--- src/rtl/peripheral_gpio_irq.sv ---
// Avalon-MM GPIO: synchronised/debounced inputs with edge-capture IRQ, set/clear outputs; read latency 1.
// Never backpressures: waitrequest is tied low and every accepted read returns data on the next cycle.
module peripheral_gpio_irq #(
  parameter int          IN_WIDTH        = 3,
  parameter int          OUT_WIDTH       = 8,
  parameter int          DEBOUNCE_CYCLES = 16,
  parameter logic [31:0] IN_RESET        = 32'h0,
  parameter logic [31:0] OUT_RESET       = 32'h0
) (
  input  logic                 clk_in_clk,
  input  logic                 reset_in_reset_n,
  input  logic [2:0]           s0_address,
  input  logic                 s0_read,
  input  logic                 s0_write,
  input  logic [3:0]           s0_byteenable,
  input  logic [31:0]          s0_writedata,
  output logic [31:0]          s0_readdata,
  output logic                 s0_readdatavalid,
  output logic                 s0_waitrequest,
  input  logic [IN_WIDTH-1:0]  gpio_in,
  output logic [OUT_WIDTH-1:0] gpio_out,
  output logic                 irq
);

  localparam logic [IN_WIDTH-1:0]  LP_IN_RST  = IN_RESET[IN_WIDTH-1:0];
  localparam logic [OUT_WIDTH-1:0] LP_OUT_RST = OUT_RESET[OUT_WIDTH-1:0];

  logic [31:0]          w_be_mask;
  logic [31:0]          w_wd_m;
  logic                 w_wr_out, w_wr_set, w_wr_clr, w_wr_mask, w_wr_cap, w_wr_pol;
  logic [IN_WIDTH-1:0]  r_sync1, r_sync2, w_stable, r_stable_q;
  logic [IN_WIDTH-1:0]  w_rise, w_fall, w_edge, w_cap_clr;
  logic [IN_WIDTH-1:0]  r_mask, r_cap, r_pol;
  logic [OUT_WIDTH-1:0] r_dout;
  logic [31:0]          w_rd, r_rdata;
  logic                 r_rvalid, r_irq;
  logic                 w_unused;

  assign w_be_mask = {{8{s0_byteenable[3]}}, {8{s0_byteenable[2]}},
                      {8{s0_byteenable[1]}}, {8{s0_byteenable[0]}}};
  assign w_wd_m    = s0_writedata & w_be_mask;
  assign w_unused  = ^{w_wd_m, w_be_mask};

  assign w_wr_out  = s0_write && (s0_address == 3'd1);
  assign w_wr_set  = s0_write && (s0_address == 3'd2);
  assign w_wr_clr  = s0_write && (s0_address == 3'd3);
  assign w_wr_mask = s0_write && (s0_address == 3'd4);
  assign w_wr_cap  = s0_write && (s0_address == 3'd5);
  assign w_wr_pol  = s0_write && (s0_address == 3'd6);

  always_ff @(posedge clk_in_clk or negedge reset_in_reset_n) begin
    if (!reset_in_reset_n) begin
      r_sync1 <= LP_IN_RST;
      r_sync2 <= LP_IN_RST;
    end else begin
      r_sync1 <= gpio_in;
      r_sync2 <= r_sync1;
    end
  end

  if (DEBOUNCE_CYCLES == 0) begin : g_bypass
    assign w_stable = r_sync2;
  end else begin : g_debounce
    localparam int            CW      = (DEBOUNCE_CYCLES > 1) ? $clog2(DEBOUNCE_CYCLES) : 1;
    localparam logic [CW-1:0] LP_LAST = CW'(DEBOUNCE_CYCLES - 1);
    logic [CW-1:0]       r_cnt [IN_WIDTH];
    logic [IN_WIDTH-1:0] r_stable;

    // A channel only flips once it has differed for DEBOUNCE_CYCLES consecutive clocks.
    always_ff @(posedge clk_in_clk or negedge reset_in_reset_n) begin
      if (!reset_in_reset_n) begin
        r_stable <= LP_IN_RST;
        for (int i = 0; i < IN_WIDTH; i++) r_cnt[i] <= '0;
      end else begin
        for (int i = 0; i < IN_WIDTH; i++) begin
          if (r_sync2[i] == r_stable[i]) begin
            r_cnt[i] <= '0;
          end else if (r_cnt[i] == LP_LAST) begin
            r_stable[i] <= r_sync2[i];
            r_cnt[i]    <= '0;
          end else begin
            r_cnt[i] <= r_cnt[i] + 1'b1;
          end
        end
      end
    end
    assign w_stable = r_stable;
  end

  assign w_rise    = w_stable & ~r_stable_q;
  assign w_fall    = ~w_stable & r_stable_q;
  assign w_edge    = (w_rise & ~r_pol) | (w_fall & r_pol);
  assign w_cap_clr = w_wr_cap ? w_wd_m[IN_WIDTH-1:0] : '0;

  // New edges are OR-ed in after the W1C so a coincident edge wins.
  always_ff @(posedge clk_in_clk or negedge reset_in_reset_n) begin
    if (!reset_in_reset_n) begin
      r_stable_q <= LP_IN_RST;
      r_mask     <= '0;
      r_pol      <= '0;
      r_cap      <= '0;
      r_irq      <= 1'b0;
    end else begin
      r_stable_q <= w_stable;
      r_cap      <= (r_cap & ~w_cap_clr) | w_edge;
      r_irq      <= |(r_cap & r_mask);
      if (w_wr_mask)
        r_mask <= (r_mask & ~w_be_mask[IN_WIDTH-1:0]) | w_wd_m[IN_WIDTH-1:0];
      if (w_wr_pol)
        r_pol <= (r_pol & ~w_be_mask[IN_WIDTH-1:0]) | w_wd_m[IN_WIDTH-1:0];
    end
  end

  always_ff @(posedge clk_in_clk or negedge reset_in_reset_n) begin
    if (!reset_in_reset_n) begin
      r_dout <= LP_OUT_RST;
    end else if (w_wr_out) begin
      r_dout <= (r_dout & ~w_be_mask[OUT_WIDTH-1:0]) | w_wd_m[OUT_WIDTH-1:0];
    end else if (w_wr_set) begin
      r_dout <= r_dout | w_wd_m[OUT_WIDTH-1:0];
    end else if (w_wr_clr) begin
      r_dout <= r_dout & ~w_wd_m[OUT_WIDTH-1:0];
    end
  end

  always_comb begin
    w_rd = '0;
    case (s0_address)
      3'd0:    w_rd[IN_WIDTH-1:0]  = w_stable;
      3'd1:    w_rd[OUT_WIDTH-1:0] = r_dout;
      3'd4:    w_rd[IN_WIDTH-1:0]  = r_mask;
      3'd5:    w_rd[IN_WIDTH-1:0]  = r_cap;
      3'd6:    w_rd[IN_WIDTH-1:0]  = r_pol;
      default: w_rd = '0;
    endcase
  end

  always_ff @(posedge clk_in_clk or negedge reset_in_reset_n) begin
    if (!reset_in_reset_n) begin
      r_rdata  <= '0;
      r_rvalid <= 1'b0;
    end else begin
      r_rvalid <= s0_read;
      if (s0_read) r_rdata <= w_rd;
    end
  end

  assign s0_readdata      = r_rdata;
  assign s0_readdatavalid = r_rvalid;
  assign s0_waitrequest   = 1'b0;
  assign gpio_out         = r_dout;
  assign irq              = r_irq;

endmodule

--- config.mk ---
export PLATFORM = ihp-sg13g2
export DESIGN_NAME = peripheral_gpio_irq
export DESIGN_NICKNAME = d
export VERILOG_FILES = /design/src/rtl/peripheral_gpio_irq.sv
export SDC_FILE = /design/constraint.sdc
export NUM_CORES = 1
export LEC_CHECK = 0
export BUFFER_PORTS_ARGS = -buffer_cell sg13g2_buf_2
export CAP_MARGIN = 20
export CORE_ASPECT_RATIO = 1.2
export CORE_UTILIZATION = 30
export DETAILED_ROUTE_END_ITERATION = 8
export RECOVER_POWER = 25
export SYNTH_ARGS = -nofsm -noshare
export SYNTH_HDL_FRONTEND = slang
export SYNTH_SLANG_ARGS = --single-unit
--- constraint.sdc ---
create_clock -name clk_in_clk -period 1.1 [get_ports clk_in_clk]
set_clock_uncertainty 0.1 [all_clocks]
set_input_delay 0.055 -clock clk_in_clk [delete_from_list [all_inputs] [get_ports clk_in_clk]]
set_output_delay 0.055 -clock clk_in_clk [all_outputs]
set_load 0.05 [all_outputs]
--- ihp-sg13g2_excerpts/config.mk ---
# Excerpt of ihp-sg13g2/config.mk
# A value set with ?= is a default, which the design's own settings replace.
export DONT_USE_CELLS += \
sg13g2_lgcp_1 \
sg13g2_sighold \
sg13g2_slgcp_1 \
sg13g2_dfrbp_2
export CORE_MARGIN ?= 17.5
export PLACE_DENSITY ?= 0.65
export MIN_ROUTING_LAYER    ?= Metal2
export MAX_ROUTING_LAYER    ?= Metal5
--- ihp-sg13g2_excerpts/tech.lef ---
# Excerpt of ihp-sg13g2/lef/sg13g2_tech.lef
LAYER Metal1
  TYPE ROUTING ;
  DIRECTION HORIZONTAL ;
  PITCH 0.42 ;
  WIDTH 0.16 ;
END Metal1
LAYER Metal2
  TYPE ROUTING ;
  DIRECTION VERTICAL ;
  PITCH 0.48 ;
  WIDTH 0.20 ;
END Metal2
LAYER Metal3
  TYPE ROUTING ;
  DIRECTION HORIZONTAL ;
  PITCH 0.42 ;
  WIDTH 0.20 ;
END Metal3
LAYER Metal4
  TYPE ROUTING ;
  DIRECTION VERTICAL ;
  PITCH 0.48 ;
  WIDTH 0.20 ;
END Metal4
LAYER Metal5
  TYPE ROUTING ;
  DIRECTION HORIZONTAL ;
  PITCH 0.42 ;
  WIDTH 0.20 ;
END Metal5
# Excerpt of ihp-sg13g2/lef/sg13g2_stdcell.lef
SITE CoreSite
  CLASS CORE ;
  SIZE 0.48 BY 3.78 ;
END CoreSite
--- ihp-sg13g2_excerpts/setRC.tcl ---
# Excerpt of ihp-sg13g2/setRC.tcl
# kohm/um and pF/um, for estimates until the routed wires are extracted.
set_layer_rc -layer Metal2 -resistance 2.53519E-03 -capacitance 1.69121E-04
set_layer_rc -layer Metal3 -resistance 1.54329E-03 -capacitance 1.82832E-04
set_layer_rc -layer Metal4 -resistance 6.31424E-04 -capacitance 1.66454E-04
set_layer_rc -layer Metal5 -resistance 6.84051E-04 -capacitance 8.57431E-05
set_wire_rc -signal -resistance 2.07259E-03 -capacitance 1.73072E-04
set_wire_rc -clock -resistance 2.48603E-03 -capacitance 1.44812E-04
--- ihp-sg13g2_excerpts/cells.lib ---
/* An excerpt, not the whole library; the values are those that the flow read. It holds, for a
   selection of cell families, the type with the most instances after synthesis of the first run.
   Some cells of the worst setup path after synthesis of the first run are included. Delay tables
   are given for some arcs of that path, cut to the rows and columns near its slews and loads. Of an
   arc's conditions, only those that set its delay on the path are kept. The other tables are
   samples, cut to their first index points. Everything else is left out. */
/* ihp-sg13g2/lib/sg13g2_stdcell_typ_1p20V_25C.lib */
library (sg13g2_stdcell_typ_1p20V_25C) {
  delay_model : table_lookup;
  capacitive_load_unit (1,pf);
  leakage_power_unit : "1pW";
  time_unit : "1ns";
  voltage_unit : "1V";
  nom_temperature : 25;
  nom_voltage : 1.2;
  operating_conditions (sg13g2_stdcell_typ_1p20V_25C) {
    process : 1;
    temperature : 25;
    voltage : 1.2;
  }
  power_lut_template (POWER_7x7ds1) {
    variable_1 : input_transition_time;
    variable_2 : total_output_net_capacitance;
  }
  lu_table_template (TIMING_DELAY_7x7ds1) {
    variable_1 : input_net_transition;
    variable_2 : total_output_net_capacitance;
  }
  power_lut_template (passive_POWER_7x1ds1) {
    variable_1 : input_transition_time;
  }
  cell (sg13g2_a21oi_1) {
    area : 9.072;
    cell_leakage_power : 114.477;
    pin (Y) {
      direction : "output";
      function : "!((A1*A2)+B1)";
      timing () {
        related_pin : "A2";
        timing_sense : negative_unate;
        timing_type : combinational;
        cell_fall (TIMING_DELAY_7x7ds1) {
          index_1 ("0.0186, 0.0966");
          index_2 ("0.001, 0.0234, 0.039");
          values ( \
            "0.0437264, 0.138243, 0.202253", \
            "0.0725252, 0.175583, 0.240124" \
          );
        }
      }
    }
    pin (A1) {
      direction : "input";
      capacitance : 0.00301392;
    }
    pin (A2) {
      direction : "input";
      capacitance : 0.00304949;
    }
    pin (B1) {
      direction : "input";
      capacitance : 0.00287829;
    }
  }
  cell (sg13g2_a22oi_1) {
    area : 10.8486;
    pin (Y) {
      direction : "output";
      function : "!((A1*A2)+(B1*B2))";
      timing () {
        related_pin : "B2";
        timing_sense : negative_unate;
        timing_type : combinational;
        when : "(A1 * !A2)";
        cell_rise (TIMING_DELAY_7x7ds1) {
          index_1 ("0.0186, 0.0966");
          index_2 ("0.001, 0.0234, 0.039");
          values ( \
            "0.0488768, 0.181292, 0.271338", \
            "0.0767183, 0.216653, 0.307048" \
          );
        }
      }
    }
    pin (A1) {
      direction : "input";
      capacitance : 0.00310361;
    }
    pin (A2) {
      direction : "input";
      capacitance : 0.00309569;
    }
    pin (B1) {
      direction : "input";
      capacitance : 0.00303787;
    }
    pin (B2) {
      direction : "input";
      capacitance : 0.00301539;
    }
  }
  cell (sg13g2_buf_1) {
    area : 7.2576;
    cell_leakage_power : 110.317;
    pin (X) {
      direction : "output";
      function : "A";
      internal_power () {
        related_pin : "A";
        rise_power (POWER_7x7ds1) {
          index_1 ("0.0186, 0.0966, 0.174");
          index_2 ("0.001, 0.0234, 0.039");
          values ( \
            "0.00571442, 0.00612442, 0.00611389", \
            "0.00544305, 0.00577911, 0.00585591", \
            "0.00548104, 0.00572757, 0.00573619" \
          );
        }
      }
    }
    pin (A) {
      direction : "input";
      capacitance : 0.00226339;
    }
  }
  cell (sg13g2_dfrbpq_1) {
    area : 48.9888;
    cell_leakage_power : 510.516;
    pin (Q) {
      direction : "output";
      function : "IQ";
      timing () {
        related_pin : "CLK";
        timing_sense : non_unate;
        timing_type : rising_edge;
        cell_rise (TIMING_DELAY_7x7ds1) {
          index_1 ("0.0186, 0.0966, 0.174");
          index_2 ("0.039, 0.0648");
          values ( \
            "0.264872, 0.336742", \
            "0.303134, 0.374646", \
            "0.328671, 0.400172" \
          );
        }
      }
    }
    pin (CLK) {
      direction : "input";
      capacitance : 0.00276968;
      internal_power () {
        rise_power (passive_POWER_7x1ds1) {
          index_1 ("0.0186, 0.0966, 0.174");
          values ( \
            "0.0110468, 0.0106605, 0.0106869" \
          );
        }
      }
    }
    pin (D) {
      direction : "input";
      capacitance : 0.00141962;
    }
    pin (RESET_B) {
      direction : "input";
      capacitance : 0.00508666;
    }
    ff (IQ,IQN) {
      clear : "RESET_B'";
      clocked_on : "CLK";
      next_state : "D";
    }
  }
  cell (sg13g2_mux2_2) {
    area : 19.9584;
    pin (X) {
      direction : "output";
      function : "(!S*A0)+(S*A1)";
      timing () {
        related_pin : "A1";
        timing_sense : positive_unate;
        timing_type : combinational;
        cell_rise (TIMING_DELAY_7x7ds1) {
          index_1 ("0.0966, 0.174, 0.3294, 0.6408");
          index_2 ("0.001, 0.0468");
          values ( \
            "0.120523, 0.205087", \
            "0.146316, 0.233833", \
            "0.183788, 0.277485", \
            "0.23547, 0.342214" \
          );
        }
      }
    }
    pin (A0) {
      direction : "input";
      capacitance : 0.00277208;
    }
    pin (A1) {
      direction : "input";
      capacitance : 0.00287527;
    }
    pin (S) {
      direction : "input";
      capacitance : 0.00504218;
    }
  }
}
# [The excerpt's cells in the synthesized netlist of the first run]
[synth_cells_by_type] cell="dfrbpq_1" count=51 total_area_um2=2498.4
[synth_cells_by_type] cell="buf_1" count=25 total_area_um2=181.4
[synth_cells_by_type] cell="a21oi_1" count=19 total_area_um2=172.4
[synth_cells_by_type] cell="a22oi_1" count=7 total_area_um2=75.9
[synth_cells_by_type] cell="mux2_2" count=2 total_area_um2=39.9
[synth_cells_by_type] cell="other types (25)" count=120 total_area_um2=1313.6
[synth_cells_by_type] cell="all cells" count=224 total_area_um2=4281.7

# [Slew, load and delay along the worst setup path after synthesis of the first run]
# OpenSTA, ideal clock, no wires.
[synth_path_start] kind="reg2reg" launch_clk_at_ns=0.0000
[synth_arcs] cell="dfrbpq_1" arc="CLK -> Q" edge_in_out="rise -> rise" input_transition_ns=0.0000 fanout=4 output_load_pF=0.0588 arc_delay_ns=0.3110
[synth_arcs] cell="mux2_2" arc="A1 -> X" edge_in_out="rise -> rise" input_transition_ns=0.2451 fanout=1 output_load_pF=0.0031 arc_delay_ns=0.1676
[synth_arcs] cell="a21oi_1" arc="A2 -> Y" edge_in_out="rise -> fall" input_transition_ns=0.0399 fanout=1 output_load_pF=0.0030 arc_delay_ns=0.0600
[synth_arcs] cell="a22oi_1" arc="B2 -> Y" edge_in_out="fall -> rise" input_transition_ns=0.0471 fanout=1 output_load_pF=0.0014 arc_delay_ns=0.0615
[synth_path_end] arrival_time_ns=0.6002 t_required_ns=0.8728 setup_slack_ns=0.2726

==> flow_summary.json, run 1 <==
{
  "fillers": 895,
  "crit_buf_inv": 3,
  "crit_end": "s0_readdata[1]$_DFFE_PN0P_",
  "synth_cell_types": 30,
  "drv_fanout": 0,
  "rsz0062_at_grt": "false",
  "grt_max_degree": 9,
  "cts_resized": 0,
  "final_max_slew_viol_count": 0,
  "crit_type": "in2reg",
  "p_comb_share_pct": 14.9,
  "register_area_um2": 2500,
  "seqPwrFrac_pct": 68.2,
  "h-tree-depth": 3,
  "clk_latency_ns": 0.23,
  "wire_per_inst_um": 23.4,
  "cts_buffers": 9,
  "crit_start": "s0_read",
  "ys_ff_latch": 51,
  "r2r-start": "g_debounce.r_cnt[4]$_DFF_PN0_",
  "grt_pass1_vias": 1764,
  "fin_cells": 297,
  "grt_overflow": 0,
  "critPathLaunchType": "input pin",
  "vdd_drop_max_v": 0.00667,
  "post-route-period-util_pct": 79.2,
  "fp.dieH_um": 166,
  "pwr-share-clk_pct": 16.9,
  "drc": 0,
  "place_hpwl_mm": 5.39,
  "setup-tns-final_ns": 0,
  "switching_share_pct": 21.3,
  "path_delay_family": "buffers and inverters",
  "min_from": "s0_address[0]",
  "cap_violations": 0,
  "finalSetupViolCount": 0,
  "yosys_warnings": 1,
  "cpMaxStageDelayCell": "dlygate4sd3_1",
  "drtIter0Drc": 53,
  "syn_avg_cell_area_um2": 19.1,
  "fmaxAchievable_mhz": 1150,
  "die_x_um": 144,
  "final_nets": 340,
  "viasPerCell": 5.58,
  "initial_core_util_pct": 30.7,
  "worst-slew-pin-transition_ns": 0.220,
  "io_buffers": 36,
  "cts.sinks": 51,
  "n_antenna_cell": 0,
  "multiInputGateArea_um2": 1430,
  "synth_cells": 224,
  "hold_violations": 0,
  "clk_root_buffer_cell": "buf_4",
  "grt_first_pass_wirelength_mm": 11.0,
  "vias": 1658,
  "nWellTaps": 0,
  "grt_util_all_layers_pct": 4.06,
  "coreArea_um2": 13900,
  "gp_congestion": 0.501,
  "cp_num_cells": 5,
  "p_leak_nw": 580,
  "holdCritPathClass": "in2reg",
  "reg2reg_slack_ns": 0.34,
  "rr_worst_depth": 2,
  "worstPathCellList": "dlygate4sd3_1 > buf_1 > inv_1 > a221oi_1 > a22oi_1",
  "placed_cells": 269,
  "slowest_delay_ns": 0.34,
  "drt-total-wl_mm": 6.94,
  "firstDrtPassIters": 4,
  "outcome": "complete, no violations",
  "cp_data_arrival_time_ns": 0.88,
  "end_kind": "flop",
  "p_per_area_nw_per_um2": 830,
  "path_clk_slew_ns": 0.05,
  "switchingPower_mw": 0.885,
  "syn-cell-area_um2": 4280,
  "antenna_found_initial": 0,
  "fin_crit_ns": 0.872,
  "relSlewSlack_pct": 91.2,
  "drive_above_1_share_pct": 17.8,
  "required_ns": 1.11,
  "ys_seq_area_share_pct": 58.4,
  "die_area_um2": 23900,
  "rows": 34,
  "worstReg2RegEnd": "g_debounce.r_stable[1]$_DFFE_PN0P_",
  "io_pins": 89,
  "area_growth_pct": 16.8,
  "antenna_left": 0,
  "p_int_mw": 3.26,
  "cp_max_fo": 8,
  "post-cts-setup-buffer-count": 0,
  "tritoncts": "done",
  "cts_buffer_depth": 2
}
## worst register-to-register path, stage by stage, from the launching register on
cell and delay, ns:
dfrbpq_1 0.23, nand4_1 0.16, mux2_1 0.16
## kinds of logic (layout without fill, tap and decap cells)
group / count (synthesis) / in the layout / synth area share [%]
AND/OR/NAND/NOR: 59 / 59 / 12.3
flip-flops: 51 / 51 / 58.4
AO/OA/AOI/OAI: 43 / 43 / 10.2
buffers and inverters: 41 / 90 / 8.09
XOR/XNOR: 18 / 18 / 6.10
multiplexers: 11 / 11 / 4.75
other: 1 / 25 / 0.170
## layout make-up
type / instances / share of cell area [%]
sequential: 51 / 50.0
multi-input combinational: 131 / 28.5
timing repair buffer: 64 / 13.4
tie: 25 / 3.63
clock buffer: 9 / 2.61
inverter: 12 / 1.34
clock inverter: 5 / 0.544
## cells in the final DEF (no fill, tap or decap), types with 7 or more instances in the layout
cell / synthesis / layout
inv_1: 11 / 16
buf_1: 25 / 15
tielo: 1 / 25
nor2b_1: 9 / 10
xnor2_1: 12 / 12
o21ai_1: 9 / 9
nor2_1: 16 / 16
buf_2: 0 / 34
buf_4: 2 / 9
dfrbpq_1: 51 / 51
nand2_1: 12 / 12
mux2_1: 9 / 9
dlygate4sd3_1: 0 / 14
a21oi_1: 19 / 19
a22oi_1: 7 / 7
## Yosys cell counts
master	n	area, um^2
dfrbpq_1	51	2500
a221oi_1	3	43.5
nor2b_1	9	81.6
nand3_1	4	36.3
nand2b_1	2	18.1
buf_8	1	23.6
inv_2	1	7.26
buf_1	25	181
inv_1	11	59.9
and2_1	4	36.3
xor2_1	6	87.1
xnor2_1	12	174
mux2_2	2	39.9
buf_4	2	29.0
nand2_2	1	10.9
nor3_2	2	32.7
nand4_1	4	43.5
a21oi_1	19	172
nor2_1	16	116
nand2_1	12	87.1
tielo	1	7.26
mux2_1	9	163
nand2b_2	1	14.5
nor2_2	1	10.9
a22oi_1	7	75.9
or4_1	1	14.5
o21ai_1	9	81.6
a21o_1	5	63.5
nor2b_2	2	25.4
buf_16	1	45.4
## power groups by stage
stage | combinational (mW) | clock (mW) | sequential (mW)
detailed placement | 0.591 | 0 | 2.86
CTS | 0.624 | 0.729 | 2.83
floorplan | 0.294 | 0 | 2.99
global placement | 0.583 | 0 | 2.86
global route | 0.667 | 0.800 | 2.84
finish | 0.619 | 0.701 | 2.83
## per-layer routing
metal	track usage, %	part of all wire (%)	wire [um]
Metal2	10.3	54	3750
Metal3	6.29	44	3060
Metal4	0.153	1.9	134
Metal5	0	0	0
## metrics by stage
stage / setup slack [ns] / hold WS (ns) / instance area, um^2 / power, mW / util, %
final: 0.228 / 0.0251 / 5000 / 4.15 / 35.9
after global routing: 0.168 / 0.0115 / 5000 / 4.31 / 35.9
after CTS: 0.240 / 0.00274 / 5010 / 4.18 / 36.0
after detailed placement: 0.0899 / 0.0477 / 4630 / 3.45 / 33.2
after global placement: 0.114 / 0.0473 / 4630 / 3.44 / 33.2
after floorplan: 0.273 / -0.0128 / 4460 / 3.29 / -
## sequential cells by signal, summed over array words and instances, names as in the netlist
signal,cells
r_sync2,3
gpio_out,8
r_pol,3
irq,1
g_debounce.r_stable,3
r_cap,3
r_mask,3
r_stable_q,3
g_debounce.r_cnt,12
r_sync1,3
s0_readdata,8
s0_readdatavalid,1
## repair_timing
| action | 4_1_cts | 5_1_grt |
|---|---|---|
| hold buffers | 14 | 0 |
| endpoints found under the setup margin | 0 | 0 |
| hold endpoints to repair | 29 | 0 |
## how the worst min path moves through the flow
stage	slack, ns	to	depth (start not counted)
after CTS	0.003	s0_readdata[0]$_DFFE_PN0P_	4
after global routing	0.01	s0_readdata[0]$_DFFE_PN0P_	4
after global placement	0.05	r_sync1[2]$_DFF_PN0_	1
after detailed placement	0.05	r_sync1[0]$_DFF_PN0_	1
after floorplan	-0.01	r_sync1[0]$_DFF_PN0_	0
final	0.03	s0_readdata[0]$_DFFE_PN0P_	4
(Power assumes the default switching activity.)
==> run 2: changes to the inputs <==
ABC_AREA = 1   (was not set)
clock period = 0.8 ns   (was 1.1 ns; I/O delays follow)
==> flow_summary.json, run 2 <==
{
  "dp_slack_ns": -0.0637,
  "grt_util_all_layers_pct": 4.63,
  "initial_core_util_pct": 30.6,
  "crit_type": "in2async",
  "synth.top_cell.area_share_pct": 58.8,
  "hold_violations": 0,
  "largest_register_ffs": 12,
  "area_growth_pct": 24.1,
  "cts.sinks": 51,
  "finalSetupViolCount": 0,
  "synth_cells": 262,
  "place_area_um2": 4830,
  "drt-total-wl_mm": 7.76,
  "fmaxAchievable_mhz": 1290,
  "end_kind": "async pin",
  "hold_ws_ns": 0.0147,
  "firstDrtPassIters": 4,
  "ys_seq_area_share_pct": 58.8,
  "p_leak_nw": 558,
  "yosys_warnings": 1,
  "worst-slew-pin-transition_ns": 0.299,
  "rows": 34,
  "drc": 0,
  "outcome": "complete, no violations",
  "post-route-period-util_pct": 96.8,
  "syn_avg_cell_area_um2": 16.2,
  "wire_per_inst_um": 21.6,
  "regMostFlops": "g_debounce.r_cnt",
  "syn-cell-area_um2": 4250,
  "synth_flop_cell": "dfrbpq_1",
  "grt_max_degree": 9,
  "cp_max_fo": 8,
  "grt_first_pass_wirelength_mm": 12.2,
  "tritoncts": "done",
  "clk_latency_ns": 0.23,
  "h-tree-depth": 3,
  "switchingPower_mw": 1.26,
  "gp_congestion": 0.488,
  "cap_violations": 0,
  "fin_crit_ns": 0.774,
  "path_clk_slew_ns": 0.05,
  "placed_cells": 332,
  "final_max_slew_viol_count": 0,
  "p_int_mw": 4.50,
  "yosys.cell_count.top_type": "dfrbpq_1",
  "die_x_um": 144,
  "switching_share_pct": 21.9,
  "n_antenna_cell": 0,
  "fp.dieH_um": 165,
  "pwr-share-clk_pct": 17.2,
  "cts_buffers": 9,
  "clk_root_buffer_cell": "buf_4",
  "vias": 1880,
  "final_area_um2": 5270,
  "antenna_left": 0,
  "viasPerCell": 5.24,
  "p_per_area_nw_per_um2": 1090,
  "fin_total_pwr_mw": 5.76,
  "die_area_um2": 23700,
  "ys_ff_latch": 51,
  "drv_fanout": 0,
  "holdCritPathClass": "in2reg",
  "cp_data_arrival_time_ns": 0.73,
  "required_ns": 0.76,
  "final_nets": 402,
  "synth_area_leaders": "dfrbpq_1 59%, nand2_1 7.0%, nor2_1 5.5%",
  "synthTopCellsByCount": "51 x dfrbpq_1, 41 x nand2_1, 32 x nor2_1, 26 x buf_1, 22 x inv_1",
  "io_buffers": 36,
  "p_comb_share_pct": 15.1,
  "vdd_drop_max_v": 0.00749,
  "antenna_found_initial": 0,
  "nWellTaps": 0,
  "drive_above_1_share_pct": 20.9,
  "synth_cell_types": 23,
  "fin_cells": 359,
  "synth_area_leader_cell": "dfrbpq_1",
  "coreArea_um2": 13900,
  "layout_common_cells": "44 x dfrbpq_1, 36 x buf_2, 35 x nand2_1",
  "io_pins": 89,
  "grt_overflow": 0,
  "relSlewSlack_pct": 88.1,
  "layout_commonest_cell": "dfrbpq_1",
  "post-cts-setup-buffer-count": 0,
  "fillers": 907,
  "critPathLaunchType": "input pin",
  "drtIter0Drc": 102,
  "fin_ws_ns": 0.0255,
  "seqPwrFrac_pct": 67.7,
  "cts_buffer_depth": 2,
  "grt_pass1_vias": 1929,
  "place_hpwl_mm": 5.98
}
==> run 2: cell types whose count changed after synthesis, sizes merged, moves of 5 or more <==
cell	before	now
inv	12	24
xnor2	12	3
nor2	17	33
nor3	2	13
nand3	4	17
a22oi	7	1
nand2	13	43
mux2	11	1
xor2	6	0
o21ai	9	21
a21o	5	0
==> run 2: logic make-up after synthesis <==
family,share of synthesized area [%]
AND/OR/NAND/NOR,22.7
flip-flops,58.8
buffers and inverters,8.76
AO/OA/AOI/OAI,8.08
XOR/XNOR,1.03
multiplexers,0.427
other,0.171
==> run 2: power groups by stage <==
| stage | registers, mW | logic [mW] | clock network (mW) |
|---|---|---|---|
| 2_1_floorplan | 4.11 | 0.355 | 0 |
| 3_3_place_gp | 3.93 | 0.796 | 0 |
| 3_5_place_dp | 3.93 | 0.806 | 0 |
| 4_1_cts | 3.89 | 0.850 | 1.02 |
| 5_1_grt | 3.93 | 0.939 | 1.12 |
| 6_report | 3.90 | 0.870 | 0.988 |
==> run 2: layout make-up <==
type | instances | area (um^2) | share of cell area, %
timing repair buffer | 86 | 878 | 16.7
clock buffer | 9 | 131 | 2.48
sequential | 51 | 2510 | 47.7
inverter | 24 | 138 | 2.62
multi-input combinational | 159 | 1400 | 26.6
tie | 25 | 181 | 3.44
clock inverter | 5 | 27.2 | 0.517
==> run 2: metrics by stage <==
| stage | utilization, % | setup TNS, ns |
|---|---|---|
| after floorplan | - | 0 |
| after global placement | 34.8 | -0.547 |
| after detailed placement | 34.8 | -0.862 |
| after CTS | 37.5 | 0 |
| after global routing | 37.9 | -0.0162 |
| final | 37.9 | 0 |
==> run 2: timing repair <==
item                                    in CTS  in global routing
pin swaps                                    0                  3
endpoints found under the setup margin       4                 14
endpoints found under the hold margin       22                  0
gates resized for setup                      2                 19
hold buffers                                13                  0
==> run 2: path summary, 6_finish.rpt <==
kind                       depth (start not counted)                              to                           from  slack (ns)
max                                                3                   irq$_DFF_PN0_               reset_in_reset_n        0.03
min                                                4            r_pol[1]$_DFFE_PN0P_                  s0_address[0]        0.01
max reg2reg                                        5  g_debounce.r_cnt[11]$_DFF_PN0_  g_debounce.r_cnt[8]$_DFF_PN0_        0.04
min reg2reg                                        0            r_sync2[0]$_DFF_PN0_           r_sync1[0]$_DFF_PN0_        0.10
max in group clk_in_clk                            6         gpio_out[2]$_DFFE_PN0P_                s0_writedata[2]        0.03
min in group asynchronous                          2         gpio_out[6]$_DFFE_PN0P_               reset_in_reset_n        0.31
==> run 2: critical path, stage by stage <==
cell           delay [ns]
dlygate4sd3_1        0.35
buf_2                0.13
buf_1                0.21
==> run 2: routing by layer <==
metal	track usage, %	vias up	wire length (um)	share of wire [%]
Metal1	-	1028	-	-
Metal3	7.05	36	3260	42
Metal2	11.9	816	4340	56
Metal5	0	-	0	0
Metal4	0.0782	0	161	2.1
==> run 3: changes to the inputs <==
clock period = 1 ns   (was 0.8 ns; I/O delays follow)
==> flow_summary.json, run 3 (same netlist as run 2, synthesis figures left out) <==
{
  "nWellTaps": 0,
  "die_x_um": 144,
  "drt-metal2-wl_mm": 3.89,
  "viasPerCell": 5.24,
  "highest_layer": "Metal5",
  "wire_per_inst_um": 21.3,
  "hold_violations": 0,
  "layout_commonest_cell": "dfrbpq_1",
  "cp_max_fo": 7,
  "area_growth_pct": 17.5,
  "vias": 1770,
  "final_area_um2": 4990,
  "final_max_slew_viol_count": 0,
  "cp_data_arrival_time_ns": 0.84,
  "layout_common_cells": "51 x dfrbpq_1, 41 x nand2_1, 35 x buf_2",
  "grt_overflow": 0,
  "hold_ws_ns": 0.0368,
  "drv_fanout": 0,
  "largest_register_ffs": 12,
  "fp.dieH_um": 165,
  "h-tree-depth": 3,
  "wl_metal4_um": 89,
  "cap_violations": 0,
  "drc": 0,
  "clk_root_buffer_cell": "buf_4",
  "place_area_um2": 4660,
  "antenna_left": 0,
  "setup-tns-final_ns": 0,
  "grt_max_degree": 9,
  "fillers": 896,
  "outcome": "complete, no violations",
  "drive_above_1_share_pct": 15.4,
  "cts_buffers": 9,
  "antenna_found_initial": 0,
  "die_area_um2": 23700,
  "initial_core_util_pct": 30.6,
  "place_hpwl_mm": 5.74,
  "drt-total-wl_mm": 7.21,
  "regMostFlops": "g_debounce.r_cnt",
  "register_area_um2": 2500,
  "required_ns": 1.01,
  "finalSetupViolCount": 0,
  "rows": 34,
  "wl_metal3_mm": 3.22,
  "cts_buffer_depth": 2,
  "holdCritPathClass": "in2reg",
  "path_clk_slew_ns": 0.05,
  "coreArea_um2": 13900,
  "grt_first_pass_wirelength_mm": 11.2,
  "p_leak_nw": 576,
  "n_antenna_cell": 0,
  "drtIter0Drc": 85,
  "relSlewSlack_pct": 88.7,
  "grt_util_all_layers_pct": 4.31,
  "end_kind": "flop",
  "vdd_drop_max_v": 0.00740,
  "firstDrtPassIters": 4,
  "fin_ws_ns": 0.169,
  "worst-slew-pin-transition_ns": 0.282,
  "grt_pass1_vias": 1866,
  "post-route-period-util_pct": 83.1,
  "crit_type": "in2reg",
  "rsz0062_at_grt": "false",
  "dp_slack_ns": 0.0809,
  "gp_congestion": 0.500,
  "critPathLaunchType": "input pin",
  "multiInputGateArea_um2": 1370,
  "cts.sinks": 51,
  "fin_crit_ns": 0.831,
  "fmaxAchievable_mhz": 1200,
  "p_per_area_nw_per_um2": 906,
  "clk_latency_ns": 0.23,
  "io_buffers": 36,
  "io_pins": 89,
  "cts_resized": 0,
  "final_nets": 381,
  "tritoncts": "done",
  "post-cts-setup-buffer-count": 0
}
-- run 3: cell types whose count changed in the layout (fill, tap and decap cells not counted), sizes merged --
cell | previous run | this run
buf | 82 | 62
dlygate4sd3 | 13 | 12
-- run 3: worst paths after layout --
path	from	to	slack (ns)	cells after the start
worst max-delay path	s0_read	s0_readdata[5]$_DFFE_PN0P_	0.17	5
worst min-delay path	s0_address[0]	r_pol[2]$_DFFE_PN0P_	0.04	4
worst max register to register	g_debounce.r_cnt[8]$_DFF_PN0_	g_debounce.r_stable[0]$_DFFE_PN0P_	0.17	4
worst min register to register	r_sync1[2]$_DFF_PN0_	r_sync2[2]$_DFF_PN0_	0.10	0
max in group asynchronous	reset_in_reset_n	gpio_out[0]$_DFFE_PN0P_	0.37	3
min in group asynchronous	reset_in_reset_n	g_debounce.r_stable[2]$_DFFE_PN0P_	0.14	2
-- run 3: layout make-up --
class	count	area share, %
timing repair buffer	65	12.9
inverter	24	2.76
clock buffer	9	2.62
sequential	51	50.1
tie	25	3.64
multi-input combinational	159	27.4
clock inverter	5	0.546
-- run 3: report_power, final --
part	internal, mW	switching [mW]
sequential	3.01	0.0973
clock	0.346	0.424
combinational	0.196	0.447
total	3.55	0.969
-- run 3: metrics by stage --
stage                     total power, mW  utilization (%)  std cells
final                                4.52             35.9        338
after global routing                 4.70             35.9        338
after CTS                            4.57             36.1        338
after detailed placement             3.77             33.5        312
after global placement               3.75             33.5        312
after floorplan                      3.57                -        286
-- run 3: timing repair --
item | in CTS | in global routing
setup endpoints to repair | 0 | 0
hold endpoints to repair | 24 | 0
hold buffers | 12 | 0
-- run 3: layer usage --
| layer | global-route usage, % | up-vias |
|---|---|---|
| Metal5 | 0 | - |
| Metal4 | 0 | 2 |
| Metal1 | - | 986 |
| Metal3 | 7.06 | 23 |
| Metal2 | 10.5 | 759 |
-- run 3: worst max-delay path: stages --
cell	delay (ns)
dlygate4sd3_1	0.35
buf_2	0.12
buf_1	0.16
nand3_1	0.11
o21ai_1	0.05
